`config.mk`:
```
export PLATFORM = asap7
export DESIGN_NAME = seq_alu
export DESIGN_NICKNAME = d
export VERILOG_FILES = /design/src/rtl/alu_pkg.sv /design/src/rtl/alu_iter_unit.sv /design/src/rtl/seq_alu.sv
export SDC_FILE = /design/constraint.sdc
export NUM_CORES = 1
export LEC_CHECK = 0
export BUFFER_PORTS_ARGS = -buffer_cell BUFx4_ASAP7_75t_R
export CAP_MARGIN = 15
export CORE_UTILIZATION = 35
export CORNER = BC
export DETAILED_ROUTE_END_ITERATION = 16
export MAX_ROUTING_LAYER = M5
export PLACE_DENSITY = 0.64
export SLEW_MARGIN = 20
export SYNTH_ARGS = -nofsm -noshare
export SYNTH_HDL_FRONTEND = slang
export SYNTH_SLANG_ARGS = --single-unit
```
`constraint.sdc`:
```
# times in ps, capacitances in fF
create_clock -name clk -period 490 [get_ports clk]
set_input_delay 147 -clock clk [delete_from_list [all_inputs] [get_ports clk]]
set_output_delay 147 -clock clk [all_outputs]
set_load 10 [all_outputs]
```
`src/rtl/alu_pkg.sv`:
```
// Shared opcode/state encodings and flag packing for the sequential ALU.
package alu_pkg;

   typedef enum logic [2:0] {
      OP_ADD = 3'd0,
      OP_SUB = 3'd1,
      OP_MUL = 3'd2,
      OP_DIV = 3'd3,
      OP_AND = 3'd4,
      OP_OR  = 3'd5,
      OP_XOR = 3'd6,
      OP_CAT = 3'd7
   } op_e;

   typedef enum logic [1:0] {
      S_IDLE = 2'd0,
      S_BUSY = 2'd1,
      S_DONE = 2'd2
   } state_e;

   localparam int FLG_Z  = 0;
   localparam int FLG_C  = 1;
   localparam int FLG_V  = 2;
   localparam int FLG_DZ = 3;

   function automatic logic [3:0] pack_flags(input logic dz, input logic v,
                                             input logic c, input logic z);
      logic [3:0] f;
      f         = '0;
      f[FLG_DZ] = dz;
      f[FLG_V]  = v;
      f[FLG_C]  = c;
      f[FLG_Z]  = z;
      return f;
   endfunction

endpackage

```
`src/rtl/alu_iter_unit.sv`:
```
// W-step iterative unit: shift-add multiplier or restoring divider on a shared
// {hi, lo} register pair; done_o marks the final step, res_o is that step's value.
module alu_iter_unit #(
   parameter int W = 4
) (
   input  logic           clk,
   input  logic           rst_n,
   input  logic           start_i,
   input  logic           div_i,
   input  logic [W-1:0]   a_i,
   input  logic [W-1:0]   b_i,
   output logic           done_o,
   output logic [2*W-1:0] res_o
);

   localparam int CW = $clog2(W + 1);

   logic [W-1:0]  hi_q, hi_d;
   logic [W-1:0]  lo_q, lo_d;
   logic [W-1:0]  b_q;
   logic          div_q;
   logic [CW-1:0] cnt_q;
   logic [W:0]    sum;
   logic [W:0]    shl;
   logic [W:0]    dif;

   // mul: hi accumulates partial sums, lo shifts out multiplier bits and in product bits
   // div: {hi, lo} shifts left, hi is the partial remainder, lo collects quotient bits
   assign sum = {1'b0, hi_q} + (lo_q[0] ? {1'b0, b_q} : '0);
   assign shl = {hi_q, lo_q[W-1]};
   assign dif = shl - {1'b0, b_q};

   always_comb begin
      hi_d = hi_q;
      lo_d = lo_q;
      if (cnt_q != '0) begin
         if (div_q) begin
            hi_d = dif[W] ? shl[W-1:0] : dif[W-1:0];
            lo_d = {lo_q[W-2:0], ~dif[W]};
         end else begin
            hi_d = sum[W:1];
            lo_d = {sum[0], lo_q[W-1:1]};
         end
      end
   end

   assign done_o = (cnt_q == CW'(1));
   assign res_o  = {hi_d, lo_d};

   always_ff @(posedge clk or negedge rst_n) begin
      if (!rst_n) begin
         hi_q  <= '0;
         lo_q  <= '0;
         b_q   <= '0;
         div_q <= 1'b0;
         cnt_q <= '0;
      end else if (start_i) begin
         hi_q  <= '0;
         lo_q  <= a_i;
         b_q   <= b_i;
         div_q <= div_i;
         cnt_q <= CW'(W);
      end else if (cnt_q != '0) begin
         hi_q  <= hi_d;
         lo_q  <= lo_d;
         cnt_q <= cnt_q - CW'(1);
      end
   end

endmodule

```
`src/rtl/seq_alu.sv`:
```
// Handshaked W-bit ALU with registered 2W-bit result and {DZ,V,C,Z} flags.
//   state  | meaning
//   S_IDLE | in_ready high, waiting for an operation
//   S_BUSY | iterative MUL/DIV in progress
//   S_DONE | result/flags valid, held until out_ready
module seq_alu
   import alu_pkg::*;
#(
   parameter int W = 4
) (
   input  logic           clk,
   input  logic           rst_n,
   input  logic           in_valid,
   output logic           in_ready,
   input  logic [2:0]     op,
   input  logic [W-1:0]   a,
   input  logic [W-1:0]   b,
   output logic           out_valid,
   input  logic           out_ready,
   output logic [2*W-1:0] result,
   output logic [3:0]     flags
);

   state_e         state_q, state_d;
   logic [2*W-1:0] result_q, result_d;
   logic [3:0]     flags_q, flags_d;
   op_e            op_c;
   logic           iter_op;
   logic           start;
   logic           it_done;
   logic [2*W-1:0] it_res;
   logic [W:0]     add_w;
   logic [W:0]     sub_w;
   logic [2*W-1:0] sc_res;
   logic           sc_c, sc_v, sc_dz;

   assign op_c    = op_e'(op);
   assign iter_op = (op_c == OP_MUL) || ((op_c == OP_DIV) && (b != '0));
   assign start   = in_valid && (state_q == S_IDLE) && iter_op;

   alu_iter_unit #(.W(W)) u_iter (
      .clk     (clk),
      .rst_n   (rst_n),
      .start_i (start),
      .div_i   (op_c == OP_DIV),
      .a_i     (a),
      .b_i     (b),
      .done_o  (it_done),
      .res_o   (it_res)
   );

   assign add_w = {1'b0, a} + {1'b0, b};
   assign sub_w = {1'b0, a} - {1'b0, b};

   always_comb begin
      sc_res = '0;
      sc_c   = 1'b0;
      sc_v   = 1'b0;
      sc_dz  = 1'b0;
      case (op_c)
         OP_ADD: begin
            sc_res = {{W{1'b0}}, add_w[W-1:0]};
            sc_c   = add_w[W];
            sc_v   = (a[W-1] == b[W-1]) && (add_w[W-1] != a[W-1]);
         end
         OP_SUB: begin
            sc_res = {{W{1'b0}}, sub_w[W-1:0]};
            sc_c   = sub_w[W];
            sc_v   = (a[W-1] != b[W-1]) && (sub_w[W-1] != a[W-1]);
         end
         // only reaches the result register when b is zero
         OP_DIV: begin
            sc_res = {a, {W{1'b1}}};
            sc_dz  = 1'b1;
         end
         OP_AND:  sc_res = {{W{1'b0}}, a & b};
         OP_OR:   sc_res = {{W{1'b0}}, a | b};
         OP_XOR:  sc_res = {{W{1'b0}}, a ^ b};
         OP_CAT:  sc_res = {b, a};
         default: sc_res = '0;
      endcase
   end

   always_comb begin
      state_d  = state_q;
      result_d = result_q;
      flags_d  = flags_q;
      case (state_q)
         S_IDLE: begin
            if (in_valid) begin
               if (iter_op) begin
                  state_d = S_BUSY;
               end else begin
                  result_d = sc_res;
                  flags_d  = pack_flags(sc_dz, sc_v, sc_c, sc_res == '0);
                  state_d  = S_DONE;
               end
            end
         end
         S_BUSY: begin
            if (it_done) begin
               result_d = it_res;
               flags_d  = pack_flags(1'b0, 1'b0, 1'b0, it_res == '0);
               state_d  = S_DONE;
            end
         end
         S_DONE: begin
            if (out_ready) state_d = S_IDLE;
         end
         default: state_d = S_IDLE;
      endcase
   end

   always_ff @(posedge clk or negedge rst_n) begin
      if (!rst_n) begin
         state_q  <= S_IDLE;
         result_q <= '0;
         flags_q  <= '0;
      end else begin
         state_q  <= state_d;
         result_q <= result_d;
         flags_q  <= flags_d;
      end
   end

   assign in_ready  = (state_q == S_IDLE);
   assign out_valid = (state_q == S_DONE);
   assign result    = result_q;
   assign flags     = flags_q;

endmodule

```
==> results.json, run 1 <==
{
  "status": "complete, no violations",
  "grt_pass1_wl_mm": 1.36,
  "clk_root_buffer_cell": "BUFx2",
  "max-cap-violations": 0,
  "drive_gt1_share_pct": 31.7,
  "postCtsHoldBufs": 0,
  "grt_setup_unrepaired": "false",
  "fp.dieH_um": 12.7,
  "cts_made_buffers": 5,
  "total_leakage_power_nw": 24.3,
  "postSynthCellCount": 327,
  "pwr-share-clk_pct": 7.5,
  "timing.final.hold_violations": 0,
  "wirelength_um": 832,
  "wirelength_m2_um": 360,
  "cellPowerDensity_nw_per_um2": 16100,
  "critical_path.startpoint_type": "input pin",
  "global_route.overflow_total": 0,
  "fp.coreArea_um2": 111,
  "wl_m3_um": 402,
  "finalCoreUtilization_pct": 40.4,
  "timing.critical_path.slowest_cell_delay_ps": 27,
  "io_pins": 29,
  "antennaDiodeCount": 0,
  "netSwitchingPower_w": 0.000356,
  "fin_area_um2": 45.1,
  "final_antenna_net_count": 0,
  "synth-warning-count": 1,
  "detailedRoute.firstIterationViolations": 128,
  "req_time_crit_path_ps": 513,
  "yosys-top-cells-count": "41 x INVx1, 37 x AO21x1, 30 x DFFASRHQNx1",
  "total_die_area_um2": 160,
  "synth.avg_cell_area_um2": 0.122,
  "combinationalPowerShare_pct": 66.4,
  "hold_slack_ps": 39.2,
  "wl_m4_um": 53,
  "max-clock-path-buffers": 2,
  "placement_rows": 39,
  "viasPerCell": 6.66,
  "cts_tree": "built",
  "fill_cells": 580,
  "kind_of_cell_adding_the_most_delay_to_the_critical_path": "simple AND/OR/NAND/NOR gates",
  "cts.clk_slew.worst_paths_ps": 22,
  "setup.worst_path.class": "input pin to flip-flop",
  "tightestPinTransition_ps": 104,
  "place_area_um2": 44.5,
  "track_usage_pct": 8.33,
  "max-vdd-ir-drop_v": 0.00481,
  "h_tree_lvls": 2,
  "largest_cells_by_area_after_synthesis": "DFFASRHQNx1 29%, AO21x1 8.1%, NAND2x1 5.3%, OA21x2 5.1%, AND2x2 5.1%",
  "critPathSlowestCell": "OA211x2",
  "timing.critical_path.buf_inv": 3,
  "postCtsResizedCells": 0,
  "drc": 0,
  "path_cells": "BUFx4 -> INVx1 -> NAND2x1 -> FAx1 -> INVx1 -> FAx1 -> AND2x2 -> AO21x1 -> OR4x1 -> OA211x2 -> OA211x2 -> OR3x1 -> OAI21x1",
  "post_synth_num_cell_types": 40,
  "detail_route.wl_per_cell_um": 1.85,
  "route.vias.total": 2995,
  "first_global_vias": 2759,
  "synthArstFlopShare_pct": 100,
  "synth.yosys.seq_area_share_pct": 28.6,
  "largest_net_degree_at_the_start_of_global_routing": 31,
  "endpoint_kind": "flip-flop",
  "post_cts.repair.setup_buffers": 0,
  "dp_hpwl_um": 644,
  "finalMaxSlewViolations": 0,
  "flow.area_growth_from_synthesis_pct": 13.3,
  "effective_utilization_at_floorplan_pct": 35.7,
  "max_clock_freq_mhz": 2730,
  "timing.max_slew.rel_slack_pct": 67.5,
  "cp_data_arrival_time_ps": 389,
  "synth.largest_area_cell": "DFFASRHQNx1",
  "die_w_um": 12.7,
  "final_cycle_utilization_of_the_critical_path_pct": 74.7,
  "final-setup-viol-count": 0,
  "post-layout-total-power_w": 0.000725,
  "drt-pass1-iter-count": 3,
  "port_buffers": 28,
  "p_int_w": 0.000369,
  "nNetsFinal": 394,
  "final.min_clock_period_ps": 366,
  "netlist_area_before_placement_um2": 39.8,
  "ys.flop_type": "DFFASRHQNx1",
  "routed.top_layer": "M5",
  "sw_frac_of_total_pct": 49.1,
  "setup-tns-final_ps": 0,
  "clock_skew_ps": 4.02,
  "globalplace.congestion": 0.586,
  "class_of_the_tightest_hold_or_removal_check": "flip-flop to flip-flop",
  "worstSkewPairLatency_ps": 39,
  "synthMostInstantiatedCell": "INVx1",
  "postSynthRegisterBits": 30,
  "synth_top_cell_area_share_pct": 28.6,
  "sinks_on_clock_net": 30,
  "crit_path_max_fanout": 6,
  "power.share.sequential_pct": 26.2
}
[final cells by class]
cell class	instances	area, µm²	share of cell area, %
inverters	45	2.03	4.50
repair buffers	29	2.95	6.54
clock inverters	2	0.160	0.356
tie cells	30	1.31	2.91
multi-input cells	230	24.5	54.4
clock buffers	6	0.437	0.971
well taps	78	2.27	5.05
flip-flops and latches	30	11.4	25.2
[state kept, by name, summed over array words and instances (netlist names)]
signal	count
u_iter.div_q	1
flags	4
u_iter.hi_q	4
u_iter.cnt_q	3
state_q	2
u_iter.lo_q	4
result	8
u_iter.b_q	4
[cell usage in the layout (no fill, tap or decap), types with 7 or more instances in the layout]
master	instances
NOR2x1	12
BUFx4	28
OAI21x1	10
DFFASRHQNx1	30
TIEHIx1	30
AND2x2	23
AO21x1	37
OA21x2	20
AOI21x1	7
FAx1	8
INVx1	41
AND3x1	14
OA211x2	10
NAND2x1	24
OR2x2	9
OR3x1	11
[path summary, 6_finish.rpt]
path                                            startpoint  cells past startpoint  slack, ps                   endpoint
worst max-delay path                                  a[0]                     13        124      result[3]$_DFFE_PN0P_
worst min-delay path                 result[3]$_DFFE_PN0P_                      1         39      result[3]$_DFFE_PN0P_
worst max register to register  u_iter.hi_q[0]$_DFFE_PN0P_                      9        204       flags[0]$_DFFE_PN0P_
worst min register to register       result[3]$_DFFE_PN0P_                      1         39      result[3]$_DFFE_PN0P_
max in group asynchronous                            rst_n                      1        356  u_iter.b_q[2]$_DFFE_PN0P_
min in group asynchronous                            rst_n                      1        116       flags[1]$_DFFE_PN0P_
[through the flow]
stage	std cells	setup WS [ps]
floorplan	356	117
global placement	442	88.0
detailed placement	442	85.3
CTS	450	125
global route	450	118
finish	450	124
[cells by family after synthesis]
kind of cell,Yosys count,synth area share [%]
xor+xnor,3,1.21
simple gates,110,26.2
buf+inv,66,9.61
compound gates,105,28.9
other cells,1,0.110
fa+ha+maj,12,5.43
flops,30,28.6
[power by group through the flow]
| stage | clock [W] | combinational [W] | sequential, W |
|---|---|---|---|
| CTS | 0.0000544 | 0.000483 | 0.000190 |
| global placement | 0 | 0.000480 | 0.000192 |
| detailed placement | 0 | 0.000481 | 0.000193 |
| finish | 0.0000541 | 0.000481 | 0.000190 |
| floorplan | 0 | 0.000439 | 0.000172 |
| global route | 0.0000573 | 0.000502 | 0.000193 |
[metal layers]
metal  vias up  GRT usage [%]
M1        1165              -
M2        1660           16.3
M3         149           12.4
M4          21           1.08
M5           0           1.44
M6           0              -
M7           -              -
Power figures use the tool's default switching activity.
==> run 2: changes to the inputs <==
- clock period: 490 -> 370 ps (I/O delays scaled with it)
==> results.json, run 2 (synthesized netlist as in run 1, its figures left out) <==
{
  "grt_pass1_wl_mm": 1.40,
  "timing.critical_path.slowest_cell_delay_ps": 27,
  "track_usage_pct": 8.53,
  "drc": 0,
  "postCtsHoldBufs": 0,
  "drt-pass1-iter-count": 4,
  "cp_data_arrival_time_ps": 344,
  "h_tree_lvls": 2,
  "cts_tree": "built",
  "most_common_cell_after_layout_fill_and_taps_aside": "INVx1",
  "cts.clk_slew.worst_paths_ps": 21,
  "globalplace.congestion": 0.612,
  "tightestPinTransition_ps": 99.4,
  "setup.worst_path.class": "input pin to flip-flop",
  "detailedPlace.worstSlack_ps": 12.6,
  "final-setup-viol-count": 0,
  "grt_setup_unrepaired": "false",
  "timing.rr.end": "flags[0]$_DFFE_PN0P_",
  "postCtsResizedCells": 0,
  "global_route.overflow_total": 0,
  "first_global_vias": 2825,
  "post-layout-total-power_w": 0.000984,
  "port_buffers": 28,
  "cellPowerDensity_nw_per_um2": 21600,
  "viasPerCell": 6.89,
  "total_die_area_um2": 160,
  "die_w_um": 12.7,
  "startpoint_of_the_most_critical_hold_path": "result[3]$_DFFE_PN0P_",
  "r2r_cells": 9,
  "worstSkewPairLatency_ps": 37,
  "class_of_the_tightest_hold_or_removal_check": "flip-flop to flip-flop",
  "crit_cells": 13,
  "drive_gt1_share_pct": 32.1,
  "antennaDiodeCount": 0,
  "effective_utilization_at_floorplan_pct": 35.7,
  "route.vias.total": 3113,
  "endpoint_kind": "flip-flop",
  "dp_hpwl_um": 637,
  "largest_register_ff_count": 8,
  "layout.cells.most_common_list": "41 x INVx1, 37 x AO21x1, 30 x DFFASRHQNx1, 30 x TIEHIx1, 28 x BUFx4",
  "timing.critical_path.buf_inv": 3,
  "max-clock-path-buffers": 2,
  "final_cells": 452,
  "finalMaxSlewViolations": 0,
  "post_cts.repair.setup_buffers": 0,
  "path_cells": "BUFx4 -> INVx1 -> NAND2x1 -> FAx1 -> INVx1 -> FAx1 -> AND2x2 -> AO21x1 -> OR4x1 -> OA211x2 -> OA211x2 -> OR3x1 -> OAI21x1",
  "dp_cells": 444,
  "critPathSlowestCell": "OA211x2",
  "io_pins": 29,
  "kind_of_cell_adding_the_most_delay_to_the_critical_path": "simple AND/OR/NAND/NOR gates",
  "nNetsFinal": 396,
  "clock_skew_ps": 3.18,
  "fp.coreArea_um2": 111,
  "finalCoreUtilization_pct": 40.8,
  "max_clock_freq_mhz": 3110,
  "crit-reg2reg-launch": "u_iter.hi_q[0]$_DFFE_PN0P_",
  "fp.dieH_um": 12.7,
  "cts_made_buffers": 5,
  "r2r_slack_ps": 84,
  "max-vdd-ir-drop_v": 0.00664,
  "wirelength_um": 836,
  "crit_path_max_fanout": 6,
  "crit_path_capture": "result[3]$_DFFE_PN0P_",
  "detailedRoute.firstIterationViolations": 120,
  "detail_route.wl_per_cell_um": 1.85,
  "req_time_crit_path_ps": 392,
  "final_antenna_net_count": 0,
  "flow.area_growth_from_synthesis_pct": 14.4,
  "placement_rows": 39,
  "timing.max_slew.rel_slack_pct": 69.0,
  "post-route-worst-setup-slack_ps": 48.2,
  "total_leakage_power_nw": 24.7,
  "clk_root_buffer_cell": "BUFx2",
  "final.min_clock_period_ps": 322,
  "sinks_on_clock_net": 30,
  "largest_net_degree_at_the_start_of_global_routing": 31,
  "status": "complete, no violations",
  "fill_cells": 589,
  "setup-tns-final_ps": 0,
  "timing.final.hold_violations": 0,
  "critical_path.startpoint_type": "input pin",
  "max-cap-violations": 0,
  "timing.critical_path.from": "a[0]",
  "final_cycle_utilization_of_the_critical_path_pct": 87.0
}
## run 2: worst min-delay path by stage
stage,end,depth (start not counted)
floorplan,result[3]$_DFFE_PN0P_,1
global placement,result[3]$_DFFE_PN0P_,1
detailed placement,result[3]$_DFFE_PN0P_,1
CTS,result[3]$_DFFE_PN0P_,1
global route,result[3]$_DFFE_PN0P_,1
finish,result[3]$_DFFE_PN0P_,1
## run 2: layout make-up
class / instances / area [µm²] / area share, %
tie: 30 / 1.31 / 2.89
sequential: 30 / 11.4 / 25.0
tap: 78 / 2.27 / 5.00
clock buffer: 8 / 0.846 / 1.86
inverter: 45 / 2.03 / 4.46
timing repair buffer: 31 / 3.12 / 6.86
multi-input combinational: 230 / 24.5 / 53.9
## run 2: routing by layer
metal / GRT usage (%) / wire length [µm]
M7: - / 0
M6: - / 0
M5: 1.29 / 13
M4: 1.10 / 75
M3: 12.6 / 405
M2: 16.9 / 341
## run 2: stage by stage
stage,area (µm²),hold WS (ps)
final,45.5,39.4
after global routing,45.5,41.7
after CTS,45.5,38.9
after detailed placement,44.6,38.7
after global placement,44.6,38.2
after floorplan,41.0,36.9
## run 2: report_power, final
group / switching [W] / internal [W] / leakage (nW)
clock: 0.0000427 / 0.0000518 / 0.641
sequential: 0.0000671 / 0.000184 / 3.32
combinational: 0.000357 / 0.000281 / 20.8
==> run 3: changes to the inputs <==
- BUFFER_PORTS_ARGS: -buffer_cell BUFx4_ASAP7_75t_R -> unset
- DONT_BUFFER_PORTS: unset -> 1
- GPL_TIMING_DRIVEN: unset -> 0
- PLACE_DENSITY: 0.64 -> unset
- PLACE_DENSITY_LB_ADDON: unset -> 0.3
==> results.json, run 3 (synthesized netlist as in run 1, its figures left out) <==
{
  "status": "complete, no violations",
  "pwr-share-clk_pct": 10.0,
  "cp_data_arrival_time_ps": 331,
  "fp.dieH_um": 12.7,
  "fill_cells": 605,
  "drc": 0,
  "timing.max_slew.rel_slack_pct": 75.9,
  "p_int_w": 0.000491,
  "die_w_um": 12.7,
  "worstSkewPairLatency_ps": 37,
  "nNetsFinal": 386,
  "cellPowerDensity_nw_per_um2": 21700,
  "final-setup-viol-count": 0,
  "cts.clk_slew.worst_paths_ps": 24,
  "max-vdd-ir-drop_v": 0.00629,
  "setup-tns-final_ps": 0,
  "max-clock-path-buffers": 2,
  "crit_path_max_fanout": 6,
  "cts_tree": "built",
  "final_antenna_net_count": 0,
  "sw_frac_of_total_pct": 48.6,
  "total_leakage_power_nw": 24.1,
  "layout.cells.most_common_list": "41 x INVx1, 37 x AO21x1, 30 x DFFASRHQNx1, 30 x TIEHIx1, 24 x NAND2x1",
  "fp.coreArea_um2": 111,
  "setup.worst_path.class": "input pin to flip-flop",
  "combinationalPowerShare_pct": 65.9,
  "post-route-worst-setup-slack_ps": 62.9,
  "clock_skew_ps": 2.99,
  "drt-pass1-iter-count": 4,
  "postCtsHoldBufs": 0,
  "most_common_cell_after_layout_fill_and_taps_aside": "INVx1",
  "post_cts.repair.setup_buffers": 0,
  "dp_hpwl_um": 672,
  "place_area_um2": 43.3,
  "viasPerCell": 6.84,
  "h_tree_lvls": 2,
  "grt_pass1_wl_mm": 1.39,
  "endpoint_kind": "flip-flop",
  "port_buffers": 0,
  "effective_utilization_at_floorplan_pct": 35.7,
  "tightestPinTransition_ps": 77.2,
  "max-cap-violations": 0,
  "critical_path.startpoint_type": "input pin",
  "timing.final.hold_violations": 0,
  "detailedRoute.firstIterationViolations": 87,
  "flow.area_growth_from_synthesis_pct": 11.1,
  "final.min_clock_period_ps": 307,
  "sinks_on_clock_net": 30,
  "post-layout-total-power_w": 0.000956,
  "power.share.sequential_pct": 24.1,
  "total_die_area_um2": 160,
  "gr-usage-m2_pct": 15.8,
  "largest_net_degree_at_the_start_of_global_routing": 31,
  "req_time_crit_path_ps": 394,
  "detailedPlace.worstSlack_ps": 23.1,
  "detail_route.wl_per_cell_um": 1.94,
  "globalplace.congestion": 0.593,
  "netSwitchingPower_w": 0.000465,
  "track_usage_pct": 8.57,
  "global_route.overflow_total": 0,
  "clk_root_buffer_cell": "BUFx2",
  "busiest_layer": "M2",
  "finalCoreUtilization_pct": 39.6,
  "fin_area_um2": 44.2,
  "grt_util_m4_pct": 1.47,
  "postCtsResizedCells": 0,
  "largest_register_ff_count": 8,
  "final_cycle_utilization_of_the_critical_path_pct": 83.0,
  "cts_made_buffers": 5,
  "route.vias.total": 3025,
  "placement_rows": 39,
  "drive_gt1_share_pct": 30.2,
  "use_m3_pct": 13.3,
  "class_of_the_tightest_hold_or_removal_check": "flip-flop to flip-flop",
  "wirelength_um": 858,
  "grt_setup_unrepaired": "false",
  "first_global_vias": 2811,
  "antennaDiodeCount": 0,
  "io_pins": 29,
  "max_clock_freq_mhz": 3260,
  "finalMaxSlewViolations": 0
}
==> run 3: changes by cell type in the layout (fill, tap and decap cells not counted), sizes merged <==
cell | before | now
INV | 45 | 46
BUF | 39 | 28
==> run 3: routing by layer <==
metal / vias to the layer above / routed length [µm]
M1: 1148 / -
M2: 1730 / 364
M3: 128 / 421
M4: 19 / 53
M5: 0 / 19
M6: 0 / 0
M7: - / 0
==> run 3: worst paths after layout <==
check | from | cells after the start | slack [ps] | end
max | a[0] | 12 | 63 | result[3]$_DFFE_PN0P_
min | result[3]$_DFFE_PN0P_ | 1 | 39 | result[3]$_DFFE_PN0P_
max reg2reg | u_iter.hi_q[0]$_DFFE_PN0P_ | 9 | 85 | flags[0]$_DFFE_PN0P_
min reg2reg | result[3]$_DFFE_PN0P_ | 1 | 39 | result[3]$_DFFE_PN0P_
max in group asynchronous | rst_n | 0 | 302 | u_iter.b_q[0]$_DFFE_PN0P_
min in group asynchronous | rst_n | 0 | 52 | result[3]$_DFFE_PN0P_
==> run 3: power groups by stage <==
stage	clock, W	combinational (W)	sequential (W)
after global placement	0	0.000627	0.000233
after global routing	0.000102	0.000656	0.000234
after floorplan	0	0.000581	0.000228
final	0.0000958	0.000631	0.000230
after detailed placement	0	0.000629	0.000234
after CTS	0.0000978	0.000631	0.000230
==> run 3: through the flow <==
step                      cells  hold WS (ps)
after floorplan             356          36.9
after global placement      434          38.2
after detailed placement    434          38.6
after CTS                   442          39.0
after global routing        442          40.6
final                       442          39.2
==> run 3: final cells by class <==
cell class | count | area [µm²] | area share, %
plain buffers | 21 | 1.79 | 4.06
clock buffers | 7 | 0.773 | 1.75
clock inverters | 1 | 0.0875 | 0.198
inverters | 45 | 2.03 | 4.59
multi-input cells | 230 | 24.5 | 55.5
flip-flops and latches | 30 | 11.4 | 25.8
well taps | 78 | 2.27 | 5.15
tie cells | 30 | 1.31 | 2.97
==> run 3: worst max-delay path, stage by stage <==
cell     delay, ps
INVx1            7
NAND2x1         12
FAx1            14
INVx1           12
FAx1            24
AND2x2          24
AO21x1          19
OR4x1           26
OA211x2         27
OA211x2         24
OR3x1           23
OAI21x1          6
